--- src/rtl/scrambler_seq.sv ---
// scrambler_seq: seeds and steps the PCS receive scrambler from the block stream and tracks sync-block lock.
// Define SCR_SEQ_TIMEOUT_EN to build the LOCKED-state timeout watchdog (tmo_cnt).
module scrambler_seq #(
   parameter int LOCK_CNT = 4,
   parameter int MISS_CNT = 3,
   parameter int TIMEOUT  = 1024
) (
   input  logic        clk,
   input  logic        reset,
   input  logic        enable,
   input  logic        blk_valid,
   input  logic        blk_is_sync,
   input  logic [57:0] blk_seed,
   input  logic [57:0] scr_state,
   output logic        scrambler_next,
   output logic        scrambler_load,
   output logic [57:0] scrambler_load_data,
   output logic        locked,
   output logic [1:0]  state,
   output logic        sync_err,
   output logic [15:0] err_count
);

   localparam logic [1:0] HUNT   = 2'd0;
   localparam logic [1:0] CHECK  = 2'd1;
   localparam logic [1:0] LOCKED = 2'd2;

   localparam int MC_W = $clog2(LOCK_CNT + 1);
   localparam int MS_W = $clog2(MISS_CNT + 1);
   localparam logic [MC_W-1:0] LOCK_V = MC_W'(LOCK_CNT);
   localparam logic [MS_W-1:0] MISS_V = MS_W'(MISS_CNT);

   logic [MC_W-1:0] match_cnt, match_cnt_nxt;
   logic [MS_W-1:0] miss_cnt, miss_cnt_nxt;
   logic [1:0]      state_nxt;
   logic            sync, data, match, fail, tmo_hit;

   function automatic logic [15:0] sat_inc16(input logic [15:0] v);
      return (v == 16'hFFFF) ? v : v + 16'd1;
   endfunction

   assign sync  = blk_valid & blk_is_sync & enable & ~reset;
   assign data  = blk_valid & ~blk_is_sync & enable & ~reset;
   assign match = (blk_seed == scr_state);

   // Stage p0: zero-latency scrambler controls, same cycle as the block
   assign scrambler_load_data = blk_seed;
   assign scrambler_load = sync & ((state == HUNT) | ((state == CHECK) & ~match));
   assign scrambler_next = ((state == CHECK) | (state == LOCKED)) &
                           (data | (sync & ((state == LOCKED) | match)));

`ifdef SCR_SEQ_TIMEOUT_EN
   localparam int TMO_W = $clog2(TIMEOUT + 1);
   localparam logic [TMO_W-1:0] TMO_V = TMO_W'(TIMEOUT);

   logic [TMO_W-1:0] tmo_cnt, tmo_cnt_nxt, tmo_inc;

   assign tmo_inc = tmo_cnt + TMO_W'(1);
   assign tmo_hit = (state == LOCKED) & data & (tmo_inc == TMO_V);

   always_comb begin
      tmo_cnt_nxt = tmo_cnt;
      if (!enable || (state != LOCKED) || tmo_hit || (sync && match))
         tmo_cnt_nxt = '0;
      else if (data)
         tmo_cnt_nxt = tmo_inc;
   end

   always_ff @(posedge clk) begin
      if (reset)
         tmo_cnt <= '0;
      else
         tmo_cnt <= tmo_cnt_nxt;
   end
`else
   assign tmo_hit = 1'b0;
`endif

   always_comb begin
      state_nxt     = state;
      match_cnt_nxt = match_cnt;
      miss_cnt_nxt  = miss_cnt;
      fail          = 1'b0;
      case (state)
         HUNT: begin
            if (sync) begin
               match_cnt_nxt = '0;
               state_nxt     = CHECK;
            end
         end
         CHECK: begin
            if (sync) begin
               if (match) begin
                  match_cnt_nxt = match_cnt + MC_W'(1);
                  if (match_cnt_nxt == LOCK_V) begin
                     state_nxt    = LOCKED;
                     miss_cnt_nxt = '0;
                  end
               end else begin
                  match_cnt_nxt = '0;
                  fail          = 1'b1;
               end
            end
         end
         LOCKED: begin
            if (sync && match)
               miss_cnt_nxt = '0;
            // A seed mismatch and a watchdog expiry are the same kind of failure here
            if ((sync && !match) || tmo_hit) begin
               fail         = 1'b1;
               miss_cnt_nxt = miss_cnt + MS_W'(1);
               if (miss_cnt_nxt == MISS_V)
                  state_nxt = HUNT;
            end
         end
         default: state_nxt = HUNT;
      endcase
      if (!enable) begin
         state_nxt     = HUNT;
         match_cnt_nxt = '0;
         miss_cnt_nxt  = '0;
      end
   end

   // Stage p1: registered state, lock flag and error reporting
   always_ff @(posedge clk) begin
      if (reset) begin
         state     <= HUNT;
         locked    <= 1'b0;
         sync_err  <= 1'b0;
         err_count <= '0;
         match_cnt <= '0;
         miss_cnt  <= '0;
      end else begin
         state     <= state_nxt;
         locked    <= (state_nxt == LOCKED);
         sync_err  <= fail;
         if (fail)
            err_count <= sat_inc16(err_count);
         match_cnt <= match_cnt_nxt;
         miss_cnt  <= miss_cnt_nxt;
      end
   end

endmodule

--- config.mk ---
export PLATFORM = asap7
export DESIGN_NAME = scrambler_seq
export DESIGN_NICKNAME = d
export VERILOG_FILES = /design/src/rtl/scrambler_seq.sv
export SDC_FILE = /design/constraint.sdc
export NUM_CORES = 1
export LEC_CHECK = 0
export BUFFER_PORTS_ARGS = -buffer_cell BUFx2_ASAP7_75t_R
export CAP_MARGIN = 20
export CORE_ASPECT_RATIO = 0.6
export CORE_MARGIN = 1.5
export CORE_UTILIZATION = 43
export CORNER = BC
export CTS_BUF_LIST = BUFx4_ASAP7_75t_R BUFx8_ASAP7_75t_R BUFx16f_ASAP7_75t_R
export DETAILED_ROUTE_END_ITERATION = 6
export PLACE_DENSITY = 0.83
export SYNTH_ARGS = -nofsm -noshare
export SYNTH_HDL_FRONTEND = slang
export SYNTH_SLANG_ARGS = --single-unit
export TNS_END_PERCENT = 30
--- constraint.sdc ---
# times in ps, capacitances in fF
create_clock -name clk -period 290 [get_ports clk]
set_clock_uncertainty 5 [all_clocks]
set_input_delay 14.5 -clock clk [delete_from_list [all_inputs] [get_ports clk]]
set_output_delay 14.5 -clock clk [all_outputs]
set_load 2 [all_outputs]
**After elaboration in Yosys (flattened, before gate mapping)**

Index checks and enable logic that the tools add are counted.

- Equal/unequal tests: 12
- Bitwise logic cells: 19
- Add/sub/neg operators: 3
- Mux-type cells: 22
- Reductions and logical operators: 10

Operators by type and width:

| operator | count |
|---|---|
| == test 58 bit | 1 |
| 2-to-1 mux 2 bit | 12 |
| adder 16 x 1 -> 16 bit (second input constant) | 1 |
| == test 16 bit (second input constant) | 1 |
| AND 1 bit | 10 |
| 2-to-1 mux 3 bit | 3 |
| == test 2 bit (second input constant) | 3 |
| != test 2 bit (second input constant) | 3 |
| one-hot mux 2 bit (3 select lines) | 1 |
| one-hot mux 3 bit (2 select lines) | 1 |
| inverter 1 bit | 5 |
| AND reduction 5 bit | 1 |
| OR 1 bit | 4 |
| one-hot mux 2 bit (2 select lines) | 1 |
| nonzero test 2 bit | 2 |
| adder 3 x 1 -> 3 bit (second input constant) | 1 |
| == test 3 bit (second input constant) | 1 |
| 2-to-1 mux 1 bit | 3 |
| != test 3 x 1 -> 1 bit (second input constant) | 1 |
| AND reduction 3 bit | 1 |
| adder 2 x 1 -> 2 bit (second input constant) | 1 |
| == test 2 x 1 -> 1 bit (second input constant) | 1 |
| logical AND 1 bit | 2 |
| zero test 2 bit | 1 |
| other kinds (5) | 5 |

- Bits of input ports: 121
- Logic and storage cells: 72
- Register bits after elaboration: 25
- Output and inout port bits: 80

**Depth between registers and ports, before layout**

Gate-level depths: netlist of run 1.

- Depth after elaboration: 8
- Gate-level depth with buffers: 10
- Depth with buffers taken out: 7

**Worst setup path before layout of run 1**

No wires, ideal clock.

- Path type: register -> register
- Start: reg err_count[4]
- End: reg err_count[12]
- Clock period less this slack: 274.9 ps
- Setup slack: 15.1 ps
- Stages on the path, launching flop included: 10
- Path buffers: 2
- Required time: 269.8 ps
- Setup time: 15.2 ps
- Arrival: 254.7 ps
- Path through: DFFHQNx1 OR5x1 OR4x1 OR3x1 OR3x2 OA211x2 BUFx6f BUFx12f NAND3x2 AND3x2

- Longest elaborated chain between the ends: 3
- Elaborated cells on any way between the ends: 4
- Those cells by class: add/sub: 1; eq/ne: 1; bitwise: 1; reduce/logical: 1

Ends and longest elaborated chain:

| element | line | text |
|---|---|---|
| from (decl) | 21 | `output logic [15:0] err_count` |
| from (signal assigned) | 139 | `err_count <= sat_inc16(err_count);` |
| parallel branches: the longest is 3 deep, another holds adder 16 x 1 -> 16 bit | - |  |

Several ways; the timed one is not identified.
A chain may end at the register's enable or synchronous reset.

**Worst setup path after layout of run 1**

- Start: reg err_count[2]
- End: reg err_count[11]

Same word-level chain as after synthesis.

==> qor.csv, run 1 <==
stage,metric,value,unit
run_status,status,completed,
setup_path,top fanout value on the critical path,16,
clocking,CTS Buffer Depth,2,
layout,area grow syn2layout,34.6,%
detailed_routing,DR WL M4,131,um
synth,mapped cell area,34.6,um2
setup_path,Setup crit start kind,register,
layout,Sequential Area,7.00,um2
setup_path,crit path cell chain,OR5x1 > OR4x1 > OR3x1 > OR3x2 > OA211x2 > NAND2x1 > OA211x2,
layout,Fillers,415,
min_path,min-delay src,reset,
setup_path,Crit path largest cell delay,52,ps
synth,Mean Syn Cell Area,0.119,um2
detailed_routing,total number of vias,3132,
die,DIE AREA,145,um2
sta,Max Transition Viols Final,0,
layout,nets,560,
setup_path,start point of the critical path,err_count[2],
layout,share of cells above drive strength 1,0.693,
die,Core ar.,78.0,um2
sta,Final setup violation count,0,
setup_path,CP dominant cell by count,OA211x2,
sta,max_slew headroom,0.798,
die,I/O pins,201,
synth,synth warn,1,
detailed_routing,wire per inst,2.15,um
clocking,later-pin clock latency in the skew report,40,ps
clocking,CTS H-tree lvls,1,
power,leakage,32.5,nW
global_route,largest net degree at the start of global routing,17,
global_route,total track usage,0.0852,
setup_path,kind of critical path,register to register,
clocking,CTS tree,done,
layout,Multi-input gate area,21.3,um2
sta,slew at the pin closest to its max-slew limit,64.6,ps
setup_path,crit-path leading delay family,simple AND/OR/NAND/NOR gates,
clocking,Clock Tree Root,BUFx4,
die,site row count,25,
detailed_routing,DRC viols,0,
sta,TNS Setup,0,ps
detailed_routing,ANT nets after route,0,
job,Max-cap violations,0,
global_route,first-pass GRT wire length,1.58,mm
synth,post-synthesis sequential area ratio,0.202,
detailed_routing,Routed WL,1.05,mm
min_path,hold crit path type,input pin to register,
die,Starting Density,0.444,
sta,crit path time final,278,ps
min_path,Worst Hold Endpoint,err_count[0],
sta,Fmax achieved,3590,MHz
detailed_routing,number of vias per cell,6.43,
sta,final hold vios,0,
power,Total Power,0.000323,W
setup_path,critical path required time,318,ps
clocking,total clock sinks,24,
layout,ANT cells,0,
detailed_routing,M2 WL,363,um
power,peak supply drop,1730,uV
global_route,total gr overflow,0,
synth,Yosys cell types,31,
synth,Mapped Nets,412,
setup_path,CP max stage cell,OA211x2,
die,die height,9.95,um
power,PwrDens,6920,mW/mm2
clocking,post_cts resized,0,
setup_path,reg-to-reg critical path startpoint,err_count[2],
setup_path,R2R Path End,err_count[11],
detailed_routing,M3 Wirelength,417,um
placed_design,DP Wirelength,948,um
clocking,cts bufs inserted,3,
placed_design,GPL Wtd Cong,0.615,
detailed_routing,First DRT Iteration DRCs,37,
setup_path,R2R depth,7,
synth,Cells after Synth,291,
setup_path,Worst Path Arrival,307,ps
sta,fin crit share,0.960,
setup_path,Crit. End Element,register,
placed_design,port bufs,200,
setup_path,Worst R2R Setup Slack,12,ps
synth,#FFs+latches synth,24,
detailed_routing,router iterations before antenna repair,4,
clocking,"Clk pin slew, worst setup/hold paths",18,ps
setup_path,critical path buffer and inverter count,0,
sta,RSZ-0062 raised after global routing,no,
die,die width,14.6,um
min_path,hold path cells,4,
global_route,number of global-route vias before repair,3111,
-- layer usage --
metal | vias to the layer above | share of wire | GRT usage
M1 | 1200 | - | -
M4 | 149 | 0.13 | 0.0411
M7 | - | 0 | 0
M5 | 0 | 0.13 | 0.0502
M6 | 0 | 0 | 0
M3 | 300 | 0.40 | 0.154
M2 | 1483 | 0.35 | 0.174
-- worst max-delay path by stage --
stage | end | cells after the start
CTS | err_count[12] | 7
global route | err_count[11] | 7
floorplan | err_count[12] | 9
finish | err_count[11] | 7
detailed placement | err_count[3] | 7
global placement | err_count[3] | 7
-- cell type report --
type                            instances  area share
Multi-Input combinational cell        170       0.456
Timing Repair Buffer                  207       0.325
Sequential cell                        24       0.150
Tap cell                               50      0.0313
Inverter                               33      0.0310
Clock buffer                            3     0.00657
-- worst reg2reg max path: stages (launching register included) --
cell	delay (ps)
DFFHQNx1	42
OR5x1	42
OR4x1	31
OR3x1	24
OR3x2	25
OA211x2	52
NAND2x1	27
OA211x2	24
-- cell usage after synthesis, drive strengths merged --
master | count | area share
OA21 | 3 | 0.0088
BUF | 64 | 0.14
OR4 | 15 | 0.044
XOR2 | 57 | 0.26
OR5 | 6 | 0.020
AND5 | 1 | 0.0034
AO32 | 4 | 0.013
NAND2 | 8 | 0.020
AND3 | 12 | 0.031
OAI21 | 1 | 0.0034
OA31 | 1 | 0.0063
NOR2 | 3 | 0.0076
AO21 | 13 | 0.033
INV | 33 | 0.042
OA211 | 4 | 0.013
DFFHQN | 24 | 0.20
OR3 | 7 | 0.019
OR2 | 5 | 0.014
AND4 | 6 | 0.019
NAND3 | 2 | 0.017
AOI21 | 7 | 0.024
AOI211 | 2 | 0.010
AND2 | 9 | 0.023
XNOR2 | 4 | 0.019
-- cells by family after synthesis --
kind of cell,count (synthesis),share of synthesized area
AO/OA/AOI/OAI,35,0.112
XOR/XNOR,61,0.283
buffers and inverters,97,0.184
flip-flops,24,0.202
AND/OR/NAND/NOR,74,0.219
-- registers in the layout (all words and copies together) (netlist names) --
name,count
match_cnt,3
sync_err,1
state,1
err_count,16
miss_cnt,2
locked,1
-- placed cells by master (no fill, tap or decap), drive strengths merged --
master and instances:
BUF 210, XOR2 57, INV 33, DFFHQN 24
OR4 15, AO21 13, AND3 12, AND2 9
NAND2 8, AOI21 7, OR3 7, OR5 6
AND4 6, OR2 5, XNOR2 4, OA211 4
AO32 4, NOR2 3, OA21 3, AOI211 2
NAND3 2, OA31 1, OAI21 1, AND5 1
-- power breakdown --
group,internal [W],switching [W],total [W]
Combinational,0.0000883,0.0000478,0.000136
Clock,0.0000251,0.0000369,0.0000620
Sequential,0.000124,0.000000275,0.000125
-- stage by stage --
stage | area [um2] | instances | utilization | hold WS (ps) | setup slack [ps]
after detailed placement | 46.1 | 481 | 0.591 | 27.8 | 11.3
after global routing | 46.6 | 487 | 0.598 | 4.75 | 7.30
after CTS | 46.6 | 487 | 0.598 | 4.43 | 15.2
final | 46.6 | 487 | 0.598 | 4.52 | 11.7
after global placement | 46.1 | 481 | 0.591 | 27.8 | 14.8
after floorplan | 34.6 | 291 | - | 23.5 | 15.1
-- what timing repair did --
action,in CTS,in global routing
setup buffers,0,0
endpoints found under the hold margin,7,0
hold buffers,3,0
No activity file was read; power rests on OpenSTA's default activity.
==> inputs of run 2 (changes only) <==
==> constraint.sdc (replaced) <==
# times in ps, capacitances in fF
create_clock -name clk -period 260 [get_ports clk]
set_clock_uncertainty 5 [all_clocks]
set_input_delay 13 -clock clk [delete_from_list [all_inputs] [get_ports clk]]
set_output_delay 13 -clock clk [all_outputs]
set_load 2 [all_outputs]
==> qor.csv, run 2 (synthesis results as in run 1) <==
stage,metric,value,unit,change
placed_design,GPL Wtd Cong,0.577,,-6.2%
sta,Max Transition Viols Final,0,,unchanged
layout,nets,570,,+1.8%
setup_path,Worst Path Arrival,289,ps,-17 ps
layout,Multi-input gate area,21.3,um2,unchanged
die,Core ar.,78.0,um2,unchanged
clocking,cts bufs inserted,3,,unchanged
layout,max reg flops,16,,unchanged
setup_path,kind of critical path,register to register,,
layout,Top reg by flops,err_count,,
setup_path,crit path cell chain,OR5x1 > OR4x1 > OR3x1 > OR3x2 > OA211x2 > BUFx6f > NAND3x2 > AND3x2,,
detailed_routing,total number of vias,3096,,-1.1%
placed_design,Post-DP Area,47.0,um2,+2.1%
sta,final hold vios,0,,unchanged
layout,most frequent cells in the layout,"203 x BUFx2, 57 x XOR2x2, 33 x INVx1",,
sta,RSZ-0062 raised after global routing,yes,,
setup_path,CP max stage cell,OR5x1,,
global_route,largest net degree at the start of global routing,15,,-2
setup_path,Crit path largest cell delay,43,ps,-9 ps
detailed_routing,Routed WL,1.03,mm,-1.3%
detailed_routing,ANT nets after route,0,,unchanged
min_path,hold crit path type,input pin to register,,
global_route,number of global-route vias before repair,3148,,+1.2%
setup_path,top fanout value on the critical path,6,,-10
power,peak supply drop,2160,uV,+25%
setup_path,critical path buffer and inverter count,1,,+1
sta,max_slew headroom,0.859,,+0.0606
layout,area grow syn2layout,37.6,%,
detailed_routing,M3 Wirelength,405,um,-2.9%
clocking,CTS H-tree lvls,1,,unchanged
setup_path,Setup crit start kind,register,,
die,die height,9.95,um,unchanged
detailed_routing,First DRT Iteration DRCs,22,,-41%
sta,Final setup violation count,1,,+1
global_route,total gr overflow,0,,unchanged
clocking,CTS Buffer Depth,2,,unchanged
detailed_routing,DR WL M4,145,um,+11%
placed_design,port bufs,200,,unchanged
detailed_routing,wire per inst,2.08,um,-3.3%
layout,share of cells above drive strength 1,0.700,,+0.00686
sta,slew at the pin closest to its max-slew limit,45.3,ps,-19.4 ps
detailed_routing,M2 WL,345,um,-5.0%
setup_path,R2R Path End,err_count[12],,
setup_path,Setup crit end,err_count[12],,
die,I/O pins,201,,unchanged
die,die width,14.6,um,unchanged
power,PwrDens,7560,mW/mm2,+9.2%
clocking,Clock Tree Root,BUFx4,,
power,leakage,34.1,nW,+5.1%
layout,Sequential Area,7.00,um2,unchanged
job,Max-cap violations,0,,unchanged
clocking,CTS tree,done,,
global_route,total track usage,0.0835,,-0.00166
layout,final core utilization,0.611,,+0.0135
clocking,total clock sinks,24,,unchanged
setup_path,R2R depth,8,,+1
layout,"most common cell after layout, fill and taps aside",BUFx2,,
layout,design area,47.7,um2,+2.3%
die,Starting Density,0.444,,unchanged
sta,crit path time final,262,ps,-16.6 ps
sta,Final WS setup,-1.69,ps,-13.4 ps
setup_path,Worst R2R Setup Slack,-2,ps,-13 ps
detailed_routing,router iterations before antenna repair,3,,-1
detailed_routing,number of vias per cell,6.23,,-3.1%
clocking,later-pin clock latency in the skew report,40,ps,about the same
setup_path,Crit. End Element,register,,
setup_path,Crit path depth,8,,+1
sta,hold slack,2.35,ps,-2.16 ps
layout,largest registers,"err_count x16, match_cnt x3, miss_cnt x2",,
global_route,first-pass GRT wire length,1.56,mm,-1.3%
setup_path,crit-path leading delay family,simple AND/OR/NAND/NOR gates,,
clocking,"Clk pin slew, worst setup/hold paths",19,ps,about the same
placed_design,placed insts,490,,+1.9%
sta,fin crit share,1.01,,+0.0468
die,site row count,25,,unchanged
die,DIE AREA,145,um2,unchanged
setup_path,start point of the critical path,err_count[0],,
setup_path,reg-to-reg critical path startpoint,err_count[0],,
run_status,failing checks,setup timing,,
layout,Layout Cells excl Fill,497,,+2.1%
run_status,status,finished with violations,,
placed_design,DP Wirelength,952,um,+0.41%
layout,Fillers,402,,-3.1%
sta,Fmax achieved,3820,MHz,+6.3%
detailed_routing,DRC viols,0,,unchanged
layout,ANT cells,0,,unchanged
setup_path,critical path required time,288,ps,-31 ps
## run 2: cell types whose count changed in the layout (fill, tap and decap cells not counted), sizes merged
cell,previous run,this run
BUF,210,220
## run 2: through the flow
step | power (W) | setup TNS (ps) | worst slack (ps)
floorplan | 0.000239 | -39.8 | -9.12
global placement | 0.000294 | 0 | 0.0496
detailed placement | 0.000296 | -5.70 | -3.01
CTS | 0.000361 | 0 | 0.341
global route | 0.000370 | -8.66 | -3.64
finish | 0.000361 | -1.69 | -1.69
## run 2: worst min-delay path by stage
stage | startpoint | to | slack, ps | depth (start not counted)
after detailed placement | reset | err_count[10] | 27 | 2
after global placement | reset | err_count[10] | 27 | 2
after CTS | reset | err_count[0] | 3 | 4
final | reset | err_count[0] | 2 | 4
after global routing | reset | err_count[0] | 3 | 4
after floorplan | reset | err_count[10] | 22 | 2
## run 2: worst register-to-register path: stages (launching register included)
cell,delay (ps)
DFFHQNx1,40
OR5x1,43
OR4x1,30
OR3x1,23
OR3x2,26
OA211x2,37
BUFx6f,20
NAND3x2,10
AND3x2,21
## run 2: power breakdown
group	internal (W)	switching [W]	total [W]	leakage, nW
Sequential	0.000139	0.000000289	0.000139	3.96
Combinational	0.0000987	0.0000532	0.000152	30.0
Clock	0.0000280	0.0000417	0.0000698	0.228
Total	0.000265	0.0000952	0.000361	34.1
## run 2: final cells by class
| type | instances | area share |
|---|---|---|
| tap | 50 | 0.0306 |
| timing repair buffer | 217 | 0.340 |
| inverter | 33 | 0.0303 |
| clock buffer | 3 | 0.00642 |
| multi-input combinational | 170 | 0.446 |
| sequential | 24 | 0.147 |
## run 2: timing repair
action / CTS / global route
setup buffers: 0 / 1
hold buffers: 3 / 0
gates resized for setup: 0 / 0
setup endpoints to repair: 0 / 4
hold endpoints to repair: 7 / 0
## run 2: per-layer routing
layer  GRT usage  up-vias  share of wire
M1             -     1220              -
M2         0.159     1440           0.33
M3         0.151      295           0.39
M4        0.0493      141           0.14
M5        0.0531        0           0.13
M6             0        0              0
M7             0        -              0
==> inputs of run 3 (changes only) <==
==> config.mk (replaced) <==
export PLATFORM = asap7
export DESIGN_NAME = scrambler_seq
export DESIGN_NICKNAME = d
export VERILOG_FILES = /design/src/rtl/scrambler_seq.sv
export SDC_FILE = /design/constraint.sdc
export NUM_CORES = 1
export LEC_CHECK = 0
export ABC_AREA = 1
export BUFFER_PORTS_ARGS = -buffer_cell BUFx2_ASAP7_75t_R
export CORE_ASPECT_RATIO = 0.6
export CORE_UTILIZATION = 47
export CORNER = BC
export CTS_BUF_LIST = BUFx4_ASAP7_75t_R BUFx8_ASAP7_75t_R BUFx16f_ASAP7_75t_R
export DETAILED_ROUTE_END_ITERATION = 6
export PLACE_DENSITY = 0.84
export SYNTH_ARGS = -nofsm -noshare
export SYNTH_HDL_FRONTEND = slang
export SYNTH_SLANG_ARGS = --single-unit
export TNS_END_PERCENT = 30
==> qor.csv, run 3 <==
stage,metric,value,unit,change
layout,final core utilization,0.618,,+0.00722
detailed_routing,DRC viols,0,,unchanged
layout,ANT cells,0,,unchanged
power,Total Power,0.000395,W,+9.7%
setup_path,CP max stage cell,DFFHQNx1,,
detailed_routing,router iterations before antenna repair,3,,unchanged
synth,most frequent cell after synthesis,BUFx2,,
clocking,CTS Buffer Depth,2,,unchanged
sta,TNS Setup,0,ps,+1.69 ps
setup_path,Crit path largest cell delay,53,ps,+11 ps
setup_path,top fanout value on the critical path,15,,+9
setup_path,crit path cell chain,NOR2x2 > INVx2 > OR4x2 > NOR2x2 > NAND2x2 > NOR2x2 > NAND2x2 > INVx5 > OAI21x1 > AOI21x1,,
detailed_routing,total number of vias,3296,,+6.5%
placed_design,GPL Wtd Cong,0.583,,+1.1%
power,PwrDens,7030,mW/mm2,-7.0%
layout,share of cells above drive strength 1,0.507,,-0.193
die,DIE AREA,138,um2,-4.8%
sta,Max Transition Viols Final,0,,unchanged
power,leakage,37.4,nW,+9.6%
global_route,total track usage,0.0866,,+0.00314
synth,Cells after Synth,365,,+25%
job,Max-cap violations,0,,unchanged
synth,top_reg_cell synth,DFFHQNx1,,
min_path,hold crit path type,input pin to register,,
sta,hold slack,3.35,ps,+0.997 ps
detailed_routing,First DRT Iteration DRCs,68,,+210%
layout,nets,631,,+11%
layout,Fillers,452,,+12%
detailed_routing,ANT nets after route,0,,unchanged
layout,Layout Cells excl Fill,563,,+13%
setup_path,Crit. End Element,register,,
sta,fin crit share,0.930,,-0.0769
placed_design,DP Wirelength,919,um,-3.4%
sta,crit path time final,242,ps,-20.0 ps
synth,#FFs+latches synth,24,,unchanged
sta,Final setup violation count,0,,-1
clocking,CTS H-tree lvls,1,,unchanged
sta,Fmax achieved,4140,MHz,+8.3%
synth,share of the synthesized area in the top cell type,0.190,,-0.0742
clocking,later-pin clock latency in the skew report,40,ps,about the same
setup_path,Worst R2R Setup Slack,18,ps,+20 ps
synth,Yosys cell types,26,,-16%
layout,most frequent cells in the layout,"202 x BUFx2, 52 x NAND2x1, 48 x XNOR2x1",,
sta,final hold vios,0,,unchanged
synth,Synth area leader,XNOR2x1,,
die,site row count,27,,+8.0%
global_route,total gr overflow,0,,unchanged
synth,Synth top cells by count,"61 x BUFx2, 52 x NAND2x1, 48 x XNOR2x1",,
detailed_routing,number of vias per cell,5.85,,-6.0%
placed_design,port bufs,200,,unchanged
die,Core ar.,90.9,um2,+17%
synth,synth warn,1,,unchanged
sta,RSZ-0062 raised after global routing,no,,
die,die width,14.5,um,-0.42%
detailed_routing,Routed WL,991,um,-4.0%
layout,largest registers,"err_count x16, match_cnt x3, miss_cnt x2",,
power,peak supply drop,3500,uV,+62%
setup_path,crit-path leading delay family,simple AND/OR/NAND/NOR gates,,
die,Starting Density,0.486,,+0.0425
setup_path,critical path required time,285,ps,-3 ps
synth,Mean Syn Cell Area,0.121,um2,+1.9%
setup_path,kind of critical path,register to register,,
clocking,total clock sinks,24,,unchanged
sta,max_slew headroom,0.832,,-0.0263
setup_path,Setup crit start kind,register,,
clocking,CTS tree,done,,
global_route,largest net degree at the start of global routing,18,,+3
setup_path,critical path buffer and inverter count,2,,+1
layout,area grow syn2layout,27.1,%,
clocking,"Clk pin slew, worst setup/hold paths",19,ps,about the same
synth,Mapped Nets,486,,+18%
detailed_routing,wire per inst,1.76,um,-15%
layout,"most common cell after layout, fill and taps aside",BUFx2,,
synth,mapped cell area,44.2,um2,+28%
setup_path,CP dominant cell by count,NOR2x2,,
global_route,number of global-route vias before repair,3561,,+13%
layout,Top reg by flops,err_count,,
global_route,first-pass GRT wire length,1.55,mm,-0.71%
clocking,cts bufs inserted,3,,unchanged
placed_design,placed insts,557,,+14%
die,I/O pins,201,,unchanged
clocking,Clock Tree Root,BUFx4,,
synth,Post-synth ARST share,0,,unchanged
sta,slew at the pin closest to its max-slew limit,53.7,ps,+8.42 ps
run_status,status,completed,,
setup_path,Worst Path Arrival,266,ps,-23 ps
die,die height,9.51,um,-4.4%
synth,post-synthesis sequential area ratio,0.158,,-0.0439
clocking,post_cts resized,0,,unchanged
layout,max reg flops,16,,unchanged
synth,Area contributors post-synth,"XNOR2x1 19%, DFFHQNx1 16%, NAND2x1 10%",,
-- run 3: cell count changes after synthesis, sizes merged, moves of 16 or more --
cell and change:
NOR2 +31, OAI21 +21, NAND2 +47, XNOR2 +46, XOR2 -33, NAND3 +16
-- run 3: metal layers --
metal  GRT usage  vias to the layer above  wire, um
M1             -                     1290         -
M2         0.168                     1573       312
M3         0.161                      293       412
M4        0.0495                      136       148
M5        0.0488                        2       117
M6             0                        2         0
M7             0                        -         0
-- run 3: area by class of cell --
class	instances	area, um2	area share
sequential	24	7.00	0.124
clock buffer	4	0.481	0.00856
multi-input combinational	240	30.3	0.538
tap	54	1.57	0.0280
inverter	36	1.85	0.0329
timing repair buffer	205	15.0	0.268
-- run 3: report_power, final --
group | switching, W | internal, W | total (W)
combinational | 0.0000753 | 0.0000922 | 0.000168
sequential | 0.000000176 | 0.000138 | 0.000139
clock | 0.0000440 | 0.0000451 | 0.0000892
-- run 3: repair_timing --
item                                   4_1_cts  5_1_grt
endpoints found under the hold margin        3        0
hold buffers                                 2        0
setup buffers                                0        0
-- run 3: worst reg2reg max path: stages (launching register included) --
cell and delay [ps]:
DFFHQNx1 53, NOR2x2 16, INVx2 9, OR4x2 38
NOR2x2 19, NAND2x2 14, NOR2x2 13, NAND2x2 19
INVx5 21, OAI21x1 17, AOI21x1 9
-- run 3: final timing paths --
| check | start | endpoint | cells past startpoint |
|---|---|---|---|
| max reg2reg | err_count[0] | err_count[11] | 10 |
| max | err_count[0] | err_count[11] | 10 |
| min | enable | locked | 5 |
| min reg2reg | err_count[6] | err_count[6] | 3 |
-- run 3: stage by stage --
stage | worst slack, ps | area (um2)
floorplan | 29.7 | 44.2
detailed placement | 20.1 | 55.6
CTS | 21.2 | 56.2
finish | 18.3 | 56.2
global route | 9.03 | 56.2
global placement | 23.8 | 55.6
-- run 3: logic make-up after synthesis --
logic type | synth area share
xor+xnor | 0.284
compound gates | 0.118
flops | 0.158
simple gates | 0.282
buf+inv | 0.158
